--- src/rtl/delay_line_feeder.sv ---
// delay_line_feeder
//   Paced upstream source for an 8-bit tapped delay line. Bytes arrive over a
//   valid/ready handshake into a small FIFO. In RUN, one byte is released every
//   TICK_DIV clocks onto d_out. A 2-bit tap select is held on sel_out.
//
// Ports
//   clk          in   rising-edge clock
//   reset        in   synchronous, active-high reset
//   in_data      in   byte to enqueue
//   in_valid     in   in_data is valid
//   in_ready     out  FIFO can accept (fifo_count < DEPTH)
//   sel_in       in   new tap select
//   sel_load     in   load sel_in into sel_out
//   d_out        out  most recently released byte (delay line d)
//   d_valid      out  one-clock pulse when d_out updates
//   sel_out      out  tap select (delay line sel)
//   fifo_count   out  entries held, 0..DEPTH
//   underrun_cnt out  saturating underrun counter (only with FEEDER_UNDERRUN_CNT_EN)
//
// Configuration
//   FEEDER_UNDERRUN_CNT_EN : when defined, adds the underrun_cnt port and counter.

module delay_line_feeder #(
  parameter int unsigned WIDTH    = 8,
  parameter int unsigned DEPTH    = 4,
  parameter int unsigned TICK_DIV = 4
) (
  input  logic                     clk,
  input  logic                     reset,
  input  logic [WIDTH-1:0]         in_data,
  input  logic                     in_valid,
  output logic                     in_ready,
  input  logic [1:0]               sel_in,
  input  logic                     sel_load,
  output logic [WIDTH-1:0]         d_out,
  output logic                     d_valid,
  output logic [1:0]               sel_out,
  output logic [$clog2(DEPTH):0]   fifo_count
`ifdef FEEDER_UNDERRUN_CNT_EN
  ,
  output logic [7:0]               underrun_cnt
`endif
);

  localparam int unsigned PW = $clog2(DEPTH);
  localparam int unsigned CW = $clog2(DEPTH) + 1;
  localparam int unsigned TW = $clog2(TICK_DIV);

  typedef enum logic {StIdle, StRun} state_e;

  state_e           state_q;
  logic [TW-1:0]    tick_q;
  logic [PW-1:0]    rd_ptr_q;
  logic [PW-1:0]    wr_ptr_q;
  logic [WIDTH-1:0] mem_q [DEPTH];

  logic push;
  logic tick;
  logic pop;

  // Ready is decoded from the registered count only, so a pop never frees a
  // slot for a push in the same cycle.
  assign in_ready = (32'(fifo_count) < DEPTH);
  assign push     = in_valid & in_ready;
  assign tick     = (state_q == StRun) && (tick_q == TW'(TICK_DIV - 1));
  // Uses the registered count: a byte pushed this cycle cannot be popped yet.
  assign pop      = tick && (fifo_count != '0);

  always_ff @(posedge clk) begin
    if (reset) begin
      state_q    <= StIdle;
      tick_q     <= '0;
      rd_ptr_q   <= '0;
      wr_ptr_q   <= '0;
      fifo_count <= '0;
      d_out      <= '0;
      d_valid    <= 1'b0;
      sel_out    <= 2'b00;
`ifdef FEEDER_UNDERRUN_CNT_EN
      underrun_cnt <= 8'h00;
`endif
    end else begin
      d_valid <= 1'b0;

      if (sel_load) begin
        sel_out <= sel_in;
      end

      if (push) begin
        mem_q[wr_ptr_q] <= in_data;
        wr_ptr_q        <= wr_ptr_q + PW'(1);
      end

      if (pop) begin
        d_out    <= mem_q[rd_ptr_q];
        d_valid  <= 1'b1;
        rd_ptr_q <= rd_ptr_q + PW'(1);
      end

      case ({push, pop})
        2'b10:   fifo_count <= fifo_count + CW'(1);
        2'b01:   fifo_count <= fifo_count - CW'(1);
        default: fifo_count <= fifo_count;
      endcase

      case (state_q)
        StIdle: begin
          tick_q <= '0;
          if (fifo_count != '0) begin
            state_q <= StRun;
          end
        end
        StRun: begin
          if (tick) begin
            tick_q <= '0;
            if (fifo_count == '0) begin
              // Underrun: d_out keeps its last value, wait for new data.
              state_q <= StIdle;
`ifdef FEEDER_UNDERRUN_CNT_EN
              if (underrun_cnt != 8'hFF) begin
                underrun_cnt <= underrun_cnt + 8'd1;
              end
`endif
            end
          end else begin
            tick_q <= tick_q + TW'(1);
          end
        end
        default: begin
          state_q <= StIdle;
          tick_q  <= '0;
        end
      endcase
    end
  end

endmodule
--- config.mk ---
export PLATFORM = asap7
export DESIGN_NAME = delay_line_feeder
export DESIGN_NICKNAME = d
export VERILOG_FILES = /design/src/rtl/delay_line_feeder.sv
export SDC_FILE = /design/constraint.sdc
export NUM_CORES = 1
export LEC_CHECK = 0
export ABC_AREA = 0
export BUFFER_PORTS_ARGS = -buffer_cell BUFx4_ASAP7_75t_R
export CORE_MARGIN = 1
export CORE_UTILIZATION = 40
export CORNER = BC
export CTS_CLUSTER_SIZE = 8
export DETAILED_ROUTE_END_ITERATION = 8
export PLACE_DENSITY = 0.57
export SLEW_MARGIN = 20
export SYNTH_ARGS = -nofsm -noshare
export SYNTH_HDL_FRONTEND = slang
export SYNTH_SLANG_ARGS = --single-unit
--- constraint.sdc ---
# times in ps, capacitances in fF
create_clock -name clk -period 470 [get_ports clk]
set_clock_uncertainty 15 [all_clocks]
set_input_delay 23.5 -clock clk [delete_from_list [all_inputs] [get_ports clk]]
set_output_delay 23.5 -clock clk [all_outputs]
set_load 1 [all_outputs]
==> key figures, run 1 <==
Final layout
  – Area taken by flip-flops and latches: 15.5 µm²
  – Fraction of layout cells with a size suffix above 1: 37.9%
  – Final Non-Filler Cells: 377
  – Final Cell Area: 40.0 µm²
  – Antenna Cells: 0
  – Multi-input gate area: 16.0 µm²
  – Util after Layout: 47.1%
  – Layout area overhead: 15.7%
  – Fillers: 456
  – Net count, final: 323

Global route
  – Total grt overflow: 0
  – Routing usage on M3: 10.3%
  – M2 GRT Util: 13.3%
  – Global route hottest layer: M2
  – GRT M4 Usage: 2.23%
  – Vias in the first global route: 2,054
  – Tot GR Track Use: 5.59%
  – Largest net degree at the start of global routing: 35
  – First-pass GRT wire length: 906 µm

STA
  – Max-slew violations: 0
  – Fin crit period: 235 ps
  – RSZ-0062 raised after global routing: false
  – Worst rel slew slack: 36.3%
  – Slew @ Worst Pin: 204 ps
  – Fin. Hold Viols: 0
  – Min Hold Slack: 2.17 ps
  – Final WS setup: 235 ps
  – Fmax: 4260 MHz
  – # setup viols final: 0
  – Fin crit share: 50.0%
  – Setup TNS: 0 ps

Placement
  – Final HPWL DP: 367 µm
  – Post-Place Cell Area: 38.0 µm²
  – Placed Instances: 350
  – Gp weighted congestion: 0.522
  – Port Buffer Count: 28
  – Post-Place Setup Slack: 231 ps

Flow run
  – Max-cap violations: 0

Setup path
  – Worst Setup Path Type: reg -> reg
  – CP startpoint kind: flip-flop
  – Worst path arrival time: 265 ps
  – Crit-path max FO: 21
  – CP required: 500 ps
  – Worst setup EP type: flip-flop

Clock network
  – CTS tree: done
  – Setup bufs post-CTS: 0
  – Post-CTS Hold Buffers: 20
  – Deepest clock path buffer count: 2
  – CTS Sinks: 53
  – PostCTS Resize Cnt: 0
  – Num CTS Buffers: 5
  – H-tree levels: 2
  – Clock tree root driver cell: BUFx2
  – Worst-path clk slew: 33 ps
  – Worst-Skew Late Latency: 42 ps

Drt
  – Via count: 2,198
  – ANT nets after route: 0
  – DR iter-0 viols: 47
  – Drt pass-1 iters: 4
  – DRC: 0
  – Drt total wl: 545 µm
  – Vias/cell: 5.83
  – Routed len/inst: 1.45 µm

Pwr
  – Final Total Pwr: 0.440 mW
  – Leak pwr: 24.0 nW
  – Clock Power Share: 16.6%
  – Peak VDD IR: 0.00251 V
  – Sequential power share: 58.3%
  – Switching portion of total power: 26.8%
  – Logic pwr share: 25.1%
  – Cell area power density: 11,000 nW/µm²
  – Int Power: 0.322 mW
  – NetSw: 0.118 mW

Synthesis
  – Seq/Total Area, Yosys: 44.7%
  – Most numerous cell in the Yosys netlist: NAND2x1
  – Largest cells by area after synthesis: DFFHQNx1 45%, NAND2x1 15%, OA21x2 9.5%
  – Flip-flop and latch count after synthesis: 53
  – Synth cell count leaders: 59 x NAND2x1, 53 x DFFHQNx1, 37 x INVx1, 32 x OA21x2, 19 x OA211x2
  – Compound-Gate Fraction of Synth Area: 20.0%
  – Post-synth net total: 284
  – Synth Area per Inst: 0.128 µm²
  – Share of the synthesized area in the top cell type: 44.7%
  – Mapped Cells: 270
  – Simple logic cell fraction of the synthesized area: 23.9%
  – Synth unique cells: 23
  – XOR/XNOR share of the synthesized area: 2.32%
  – Largest family of logic cells by synthesized area: simple AND/OR/NAND/NOR gates
  – Post-synthesis instance area: 34.6 µm²
  – Synth Warn #: 1
  – Adder-Cell Fraction of Synth Area: 0%
  – Synth async-reset ratio: 0%
  – Post-synth top area cell: DFFHQNx1
  – Synth Flop Type: DFFHQNx1

Floorplan
  – Core ar.: 84.8 µm²
  – I/O pins: 29
  – Initial core utilization: 40.8%
  – Die Wd: 11.3 µm
  – Die height: 11.3 µm
  – Rows: 34
  – Die area: 128 µm²

Hold path
  – Hold crit path type: in -> reg

Status
  – Outcome: complete, no violations
placed cells by master, fill, tap and decap left out:
master,n
NAND2x1,59
DFFHQNx1,53
INVx1,37
OA21x2,32
BUFx4,28
BUFx2,26
OA211x2,19
AO21x1,11
OR3x1,7
NOR2x1,7
AND3x1,7
XNOR2x2,5
OR5x1,3
OR4x1,3
AND2x2,3
OAI21x1,2
AOI21x1,2
INVx2,1
AND3x2,1
NOR3x1,1
OR2x2,1
BUFx4f,1
flip-flops by register name, indices dropped and copies added, names as in the netlist:
register	flops
d_out	8
d_valid	1
fifo_count	3
mem_q	32
rd_ptr_q	2
sel_out	2
state_q	1
tick_q	2
wr_ptr_q	2
final timing paths:
kind | from | end | slack [ps] | cells after the start
max reg2reg | fifo_count[2]$_SDFFE_PP0P_ | fifo_count[1]$_SDFFE_PP0P_ | 235 | 4
min | sel_in[0] | sel_out[0]$_SDFFE_PP0P_ | 2 | 4
max | fifo_count[2]$_SDFFE_PP0P_ | fifo_count[1]$_SDFFE_PP0P_ | 235 | 4
min reg2reg | d_out[4]$_SDFFE_PP0P_ | d_out[4]$_SDFFE_PP0P_ | 31 | 2
metal layers:
metal	routed length, µm	vias to the layer above
M7	0	-
M6	0	0
M2	249	1149
M1	-	948
M3	240	86
M5	13	0
M4	42	15
logic make-up after synthesis:
| group | after synthesis |
|---|---|
| AND/OR/NAND/NOR | 92 |
| AO/OA/AOI/OAI | 66 |
| buffers and inverters | 54 |
| flip-flops | 53 |
| XOR/XNOR | 5 |
worst max-delay path, stage by stage (launching register included):
cell and delay (ps):
DFFHQNx1 60, AND3x2 23, OR4x1 77, OA211x2 45, AO21x1 16
final cells by class:
class / count / area share [%]
Timing Repair Buffer: 48 / 10.8
Inverter: 38 / 4.20
Clock buffer: 7 / 1.39
Sequential cell: 53 / 38.7
Multi-Input combinational cell: 163 / 40.0
Tap cell: 68 / 4.96
power by group through the flow:
stage	clock network, mW	logic [mW]	registers [mW]
CTS	0.0747	0.111	0.257
global route	0.0788	0.117	0.259
detailed placement	0	0.107	0.264
finish	0.0731	0.111	0.257
global placement	0	0.107	0.264
floorplan	0	0.0963	0.261
(Power assumes the default switching activity.)
==> run 2: changes to the inputs <==
--- a/config.mk
+++ b/config.mk
@@ -12,7 +12,7 @@
 export CORNER = BC
 export CTS_CLUSTER_SIZE = 8
 export DETAILED_ROUTE_END_ITERATION = 8
-export PLACE_DENSITY = 0.57
+export PLACE_DENSITY = 0.59
 export SLEW_MARGIN = 20
 export SYNTH_ARGS = -nofsm -noshare
 export SYNTH_HDL_FRONTEND = slang
==> constraint.sdc (replaced) <==
# times in ps, capacitances in fF
create_clock -name clk -period 190 [get_ports clk]
set_clock_uncertainty 15 [all_clocks]
set_input_delay 9.5 -clock clk [delete_from_list [all_inputs] [get_ports clk]]
set_output_delay 9.5 -clock clk [all_outputs]
set_load 1 [all_outputs]
==> key figures, run 2 (synthesis results as in run 1) <==
Status
  – Outcome: complete, no violations (unchanged)

Final layout
  – Top flop regs: mem_q x32, d_out x8, fifo_count x3 (unchanged)
  – Fillers: 482 (was 456)
  – Layout area overhead: 27.4% (was 15.7%)
  – Reg with most FFs: mem_q (unchanged)
  – Antenna Cells: 0 (unchanged)
  – Leading cell type in the layout, fill and taps excluded: NAND2x1 (unchanged)
  – Most frequent cells in the layout: 58 x NAND2x1, 53 x DFFHQNx1, 51 x BUFx2 (was 59 x NAND2x1, 53 x DFFHQNx1, 37 x INVx1)
  – Fraction of layout cells with a size suffix above 1: 45.6% (was 37.9%)
  – Largest register FFs: 32 (unchanged)
  – Net count, final: 364 (was 323)

Global route
  – Tot GR Track Use: 6.04% (was 5.59%)
  – Largest net degree at the start of global routing: 18 (was 35)
  – Total grt overflow: 0 (unchanged)
  – Vias in the first global route: 2,252 (was 2,054)
  – First-pass GRT wire length: 986 µm (was 906 µm)

Setup path
  – CP startpoint kind: flip-flop (unchanged)
  – Worst setup EP type: flip-flop (unchanged)
  – FF-to-FF End: mem_q[1][4]$_DFFE_PP_ (was fifo_count[1]$_SDFFE_PP0P_)
  – Crit-path max cell delay: 45 ps (was 77 ps)
  – Worst path arrival time: 207 ps (was 265 ps)
  – Worst r2r path cells: 7 (was 4)
  – Slowest stage cell on the critical path: DFFHQNx1 (was OR4x1)
  – Reg-to-Reg Start: fifo_count[2]$_SDFFE_PP0P_ (unchanged)
  – Setup slack, reg-to-reg: 3 ps (was 235 ps)
  – Crit-path cells: BUFx3 -> NAND2x1 -> OR4x1 -> BUFx6f -> BUFx6f -> NAND2x1 -> OA21x2 (was AND3x2 -> OR4x1 -> OA211x2 -> AO21x1)
  – CP required: 210 ps (was 500 ps)
  – Cell family with most CP delay: buffers and inverters (was simple AND/OR/NAND/NOR gates)
  – Crit-path max FO: 15 (was 21)
  – Worst path bufs/invs: 3 (was 0)
  – Worst Setup Path Type: reg -> reg (unchanged)

Pwr
  – Peak VDD IR: 0.00755 V (was 0.00251 V)
  – Final Total Pwr: 1.21 mW (was 0.440 mW)
  – Leak pwr: 28.8 nW (was 24.0 nW)
  – Cell area power density: 27,600 nW/µm² (was 11,000 nW/µm²)

Clock network
  – Worst-Skew Late Latency: 43 ps (was 42 ps)
  – Deepest clock path buffer count: 2 (unchanged)
  – H-tree levels: 2 (unchanged)
  – Clock tree root driver cell: BUFx2 (unchanged)
  – CTS Sinks: 53 (unchanged)
  – CTS tree: done (unchanged)
  – Worst-path clk slew: 36 ps (was 33 ps)
  – Num CTS Buffers: 5 (unchanged)

STA
  – Fin crit period: 187 ps (was 235 ps)
  – Fin crit share: 98.2% (was 50.0%)
  – Fin. Hold Viols: 0 (unchanged)
  – # setup viols final: 0 (unchanged)
  – Fmax: 5360 MHz (was 4260 MHz)
  – Max-slew violations: 0 (unchanged)
  – Setup TNS: 0 ps (unchanged)
  – Worst rel slew slack: 76.0% (was 36.3%)
  – Slew @ Worst Pin: 76.9 ps (was 204 ps)

Drt
  – Routed len/inst: 1.39 µm (was 1.45 µm)
  – DR iter-0 viols: 28 (was 47)
  – DRC: 0 (unchanged)
  – Via count: 2,388 (was 2,198)
  – ANT nets after route: 0 (unchanged)
  – Vias/cell: 5.70 (was 5.83)
  – Drt total wl: 583 µm (was 545 µm)
  – Drt pass-1 iters: 3 (was 4)

Floorplan
  – Initial core utilization: 40.8% (unchanged)
  – Rows: 34 (unchanged)
  – Die Wd: 11.3 µm (unchanged)
  – Die area: 128 µm² (unchanged)
  – Core ar.: 84.8 µm² (unchanged)
  – I/O pins: 29 (unchanged)
  – Die height: 11.3 µm (unchanged)

Placement
  – Gp weighted congestion: 0.541 (was 0.522)
  – Final HPWL DP: 372 µm (was 367 µm)
  – Port Buffer Count: 28 (unchanged)

Flow run
  – Max-cap violations: 0 (unchanged)

Hold path
  – Hold Path End: d_valid$_SDFF_PP0_ (was sel_out[0]$_SDFFE_PP0P_)
  – HP Start: reset (was sel_in[0])
  – Hold path cells: 5 (was 4)
  – Hold crit path type: in -> reg (unchanged)
## run 2: cell count changes in the layout (fill, tap and decap cells not counted), sizes merged
cell and delta:
BUF +41, INV +1
## run 2: stage by stage
| step | util (%) | worst slack [ps] | hold slack, ps | std cells | instance area, µm² |
|---|---|---|---|---|---|
| after global placement | 46.4 | 15.7 | 14.8 | 362 | 39.3 |
| after detailed placement | 46.4 | 15.7 | 14.7 | 362 | 39.3 |
| after CTS | 51.4 | 3.33 | 0.906 | 415 | 43.6 |
| after floorplan | - | 0.0443 | 0.0727 | 270 | 34.6 |
| final | 51.9 | 3.34 | 7.16 | 419 | 44.0 |
| after global routing | 51.9 | -1.37 | 4.60 | 419 | 44.0 |
## run 2: repair_timing
item                       CTS  global route
setup endpoints to repair    0             6
gates resized for setup      0             1
setup buffers                0             3
hold endpoints to repair    41             1
hold buffers                45             1
## run 2: worst min-delay path, cell delays in order
cell and delay (ps):
BUFx2 10, BUFx2 11, BUFx4 19, BUFx2 20
NOR2x1 10
## run 2: area by class of cell
class	instances	area, µm²	area share, %
sequential	53	15.5	35.1
clock inverter	1	0.0729	0.166
tap	68	1.98	4.50
timing repair buffer	89	7.87	17.9
multi-input combinational	163	16.0	36.4
clock buffer	7	0.919	2.09
inverter	38	1.68	3.81
## run 2: worst max path at each step
stage,from,to,slack (ps),cells after the start
6_report,fifo_count[2]$_SDFFE_PP0P_,mem_q[1][4]$_DFFE_PP_,3,7
5_1_grt,fifo_count[2]$_SDFFE_PP0P_,mem_q[0][7]$_DFFE_PP_,-1,7
4_1_cts,fifo_count[2]$_SDFFE_PP0P_,mem_q[1][6]$_DFFE_PP_,3,7
3_5_place_dp,fifo_count[2]$_SDFFE_PP0P_,mem_q[3][0]$_DFFE_PP_,16,6
3_3_place_gp,fifo_count[2]$_SDFFE_PP0P_,mem_q[3][5]$_DFFE_PP_,16,6
2_1_floorplan,fifo_count[2]$_SDFFE_PP0P_,fifo_count[0]$_SDFFE_PP0P_,0.04,5
## run 2: routing by layer
metal | vias to the layer above | global-route usage, % | routed length (µm)
M7 | - | 0 | 0
M6 | 0 | 0 | 0
M5 | 0 | 1.78 | 14
M4 | 18 | 1.94 | 36
M3 | 81 | 11.4 | 264
M2 | 1258 | 14.4 | 268
M1 | 1031 | - | -
## run 2: power by group
part	switching [mW]	internal (mW)
registers	0.0691	0.564
logic	0.107	0.209
clock network	0.141	0.122
total	0.317	0.896
==> run 3: changes to the inputs <==
--- a/config.mk
+++ b/config.mk
@@ -7,12 +7,14 @@
 export LEC_CHECK = 0
 export ABC_AREA = 0
 export BUFFER_PORTS_ARGS = -buffer_cell BUFx4_ASAP7_75t_R
+export CELL_PAD_IN_SITES_DETAIL_PLACEMENT = 1
+export CELL_PAD_IN_SITES_GLOBAL_PLACEMENT = 1
 export CORE_MARGIN = 1
 export CORE_UTILIZATION = 40
 export CORNER = BC
 export CTS_CLUSTER_SIZE = 8
 export DETAILED_ROUTE_END_ITERATION = 8
-export PLACE_DENSITY = 0.59
+export PLACE_DENSITY = 0.71
 export SLEW_MARGIN = 20
 export SYNTH_ARGS = -nofsm -noshare
 export SYNTH_HDL_FRONTEND = slang
==> key figures, run 3 (synthesis results as in run 1) <==
STA
  – Fmax: 5340 MHz (was 5360 MHz)
  – # setup viols final: 0 (unchanged)
  – Fin crit share: 98.5% (was 98.2%)
  – Fin crit period: 187 ps (about the same)
  – Worst rel slew slack: 75.8% (was 76.0%)
  – Min Hold Slack: 2.53 ps (was 7.16 ps)
  – Fin. Hold Viols: 0 (unchanged)
  – Slew @ Worst Pin: 77.3 ps (was 76.9 ps)
  – Setup TNS: 0 ps (unchanged)
  – Max-slew violations: 0 (unchanged)

Global route
  – Vias in the first global route: 2,307 (was 2,252)
  – Largest net degree at the start of global routing: 34 (was 18)
  – Total grt overflow: 0 (unchanged)
  – Tot GR Track Use: 6.25% (was 6.04%)
  – First-pass GRT wire length: 1.01 mm (was 986 µm)

Final layout
  – Top flop regs: mem_q x32, d_out x8, fifo_count x3 (unchanged)
  – Layout area overhead: 25.3% (was 27.4%)
  – Reg with most FFs: mem_q (unchanged)
  – Most frequent cells in the layout: 57 x NAND2x1, 53 x DFFHQNx1, 49 x BUFx2 (was 58 x NAND2x1, 53 x DFFHQNx1, 51 x BUFx2)
  – Leading cell type in the layout, fill and taps excluded: NAND2x1 (unchanged)
  – Util after Layout: 51.1% (was 51.9%)
  – Net count, final: 360 (was 364)
  – Fraction of layout cells with a size suffix above 1: 45.1% (was 45.6%)
  – Final Non-Filler Cells: 414 (was 419)
  – Largest register FFs: 32 (unchanged)
  – Antenna Cells: 0 (unchanged)

Pwr
  – Sequential power share: 56.1% (was 52.2%)
  – Peak VDD IR: 0.00574 V (was 0.00755 V)
  – Logic pwr share: 27.7% (was 26.1%)
  – Cell area power density: 26,100 nW/µm² (was 27,600 nW/µm²)
  – Final Total Pwr: 1.13 mW (was 1.21 mW)
  – Int Power: 0.825 mW (was 0.896 mW)
  – NetSw: 0.305 mW (was 0.317 mW)
  – Leak pwr: 28.0 nW (was 28.8 nW)
  – Switching portion of total power: 27.0% (was 26.1%)
  – Clock Power Share: 16.2% (was 21.7%)

Floorplan
  – Die Wd: 11.3 µm (unchanged)
  – Rows: 34 (unchanged)
  – Die area: 128 µm² (unchanged)
  – Die height: 11.3 µm (unchanged)
  – I/O pins: 29 (unchanged)
  – Initial core utilization: 40.8% (unchanged)
  – Core ar.: 84.8 µm² (unchanged)

Drt
  – Via count: 2,404 (was 2,388)
  – DR iter-0 viols: 42 (was 28)
  – Vias/cell: 5.81 (was 5.70)
  – ANT nets after route: 0 (unchanged)
  – DRC: 0 (unchanged)
  – Drt total wl: 636 µm (was 583 µm)
  – Drt pass-1 iters: 3 (unchanged)
  – Routed len/inst: 1.54 µm (was 1.39 µm)

Placement
  – Placed Instances: 361 (was 362)
  – Final HPWL DP: 399 µm (was 372 µm)
  – Gp weighted congestion: 0.510 (was 0.541)
  – Port Buffer Count: 28 (unchanged)

Clock network
  – CTS Sinks: 53 (unchanged)
  – H-tree levels: 2 (unchanged)
  – Worst-path clk slew: 32 ps (was 36 ps)
  – Deepest clock path buffer count: 2 (unchanged)
  – CTS tree: done (unchanged)
  – Worst-Skew Late Latency: 43 ps (about the same)
  – Num CTS Buffers: 5 (unchanged)
  – Clock tree root driver cell: BUFx2 (unchanged)

Setup path
  – CP startpoint kind: flip-flop (unchanged)
  – CP required: 210 ps (about the same)
  – Slowest stage cell on the critical path: DFFHQNx1 (unchanged)
  – Worst setup EP type: flip-flop (unchanged)
  – Crit-path max cell delay: 44 ps (was 45 ps)
  – Worst path arrival time: 208 ps (was 207 ps)
  – Crit-path max FO: 16 (was 15)
  – Crit-path cells: BUFx3 -> INVx2 -> OR5x1 -> BUFx6f -> NAND2x2 -> OA21x2 -> BUFx2 (was BUFx3 -> NAND2x1 -> OR4x1 -> BUFx6f -> BUFx6f -> NAND2x1 -> OA21x2)
  – Worst Setup Path Type: reg -> reg (unchanged)

Flow run
  – Max-cap violations: 0 (unchanged)

Status
  – Outcome: complete, no violations (unchanged)

Hold path
  – Hold crit path type: in -> reg (unchanged)
-- run 3: timing repair --
item,in CTS,in global routing
hold buffers,41,1
resized for setup,0,3
hold endpoints to repair,41,1
endpoints found under the setup margin,0,6
setup buffers,0,3
-- run 3: worst max-delay path, delay by kind of cell, from the launching register on --
family | cells | cell delay (ps)
AO/OA/AOI/OAI | 1 | 16
buffers and inverters | 4 | 59
flip-flops | 1 | 44
AND/OR/NAND/NOR | 2 | 41
-- run 3: final timing paths --
path              cells after the start                      end  slack, ps                       start
setup / recovery                      7    mem_q[2][3]$_DFFE_PP_          3  fifo_count[2]$_SDFFE_PP0P_
hold / removal                        5  sel_out[1]$_SDFFE_PP0P_          3                   sel_in[1]
setup reg to reg                      7    mem_q[2][3]$_DFFE_PP_          3  fifo_count[2]$_SDFFE_PP0P_
hold reg to reg                       2    d_out[7]$_SDFFE_PP0P_         31       d_out[7]$_SDFFE_PP0P_
-- run 3: power by group through the flow --
| stage | clock, mW | combinational (mW) | sequential [mW] |
|---|---|---|---|
| 3_5_place_dp | 0 | 0.275 | 0.649 |
| 2_1_floorplan | 0 | 0.238 | 0.647 |
| 6_report | 0.183 | 0.313 | 0.634 |
| 4_1_cts | 0.187 | 0.308 | 0.633 |
| 3_3_place_gp | 0 | 0.273 | 0.649 |
| 5_1_grt | 0.197 | 0.329 | 0.640 |
-- run 3: layout make-up --
cell class / instances / area (µm²)
clock buffers: 7 / 0.554
fillers: 610 / 41.5
inverters: 38 / 1.68
multi-input cells: 163 / 16.1
flip-flops and latches: 53 / 15.5
well taps: 68 / 1.98
repair buffers: 85 / 7.54
-- run 3: metal layers --
| metal | track usage [%] | share of wire (%) | up-vias | wire length [µm] |
|---|---|---|---|---|
| M5 | 1.78 | 2.2 | 0 | 14 |
| M6 | 0 | 0 | 0 | 0 |
| M1 | - | - | 1022 | - |
| M3 | 12.3 | 47 | 61 | 301 |
| M4 | 2.07 | 5.8 | 14 | 37 |
| M2 | 14.3 | 44 | 1307 | 282 |
| M7 | 0 | 0 | - | 0 |
-- run 3: per-stage QoR --
step / area, µm² / setup WS [ps]
after global placement: 39.2 / 14.4
final: 43.3 / 2.76
after detailed placement: 39.2 / 14.1
after CTS: 42.7 / 3.27
after floorplan: 34.6 / 0.0443
after global routing: 43.3 / -1.29
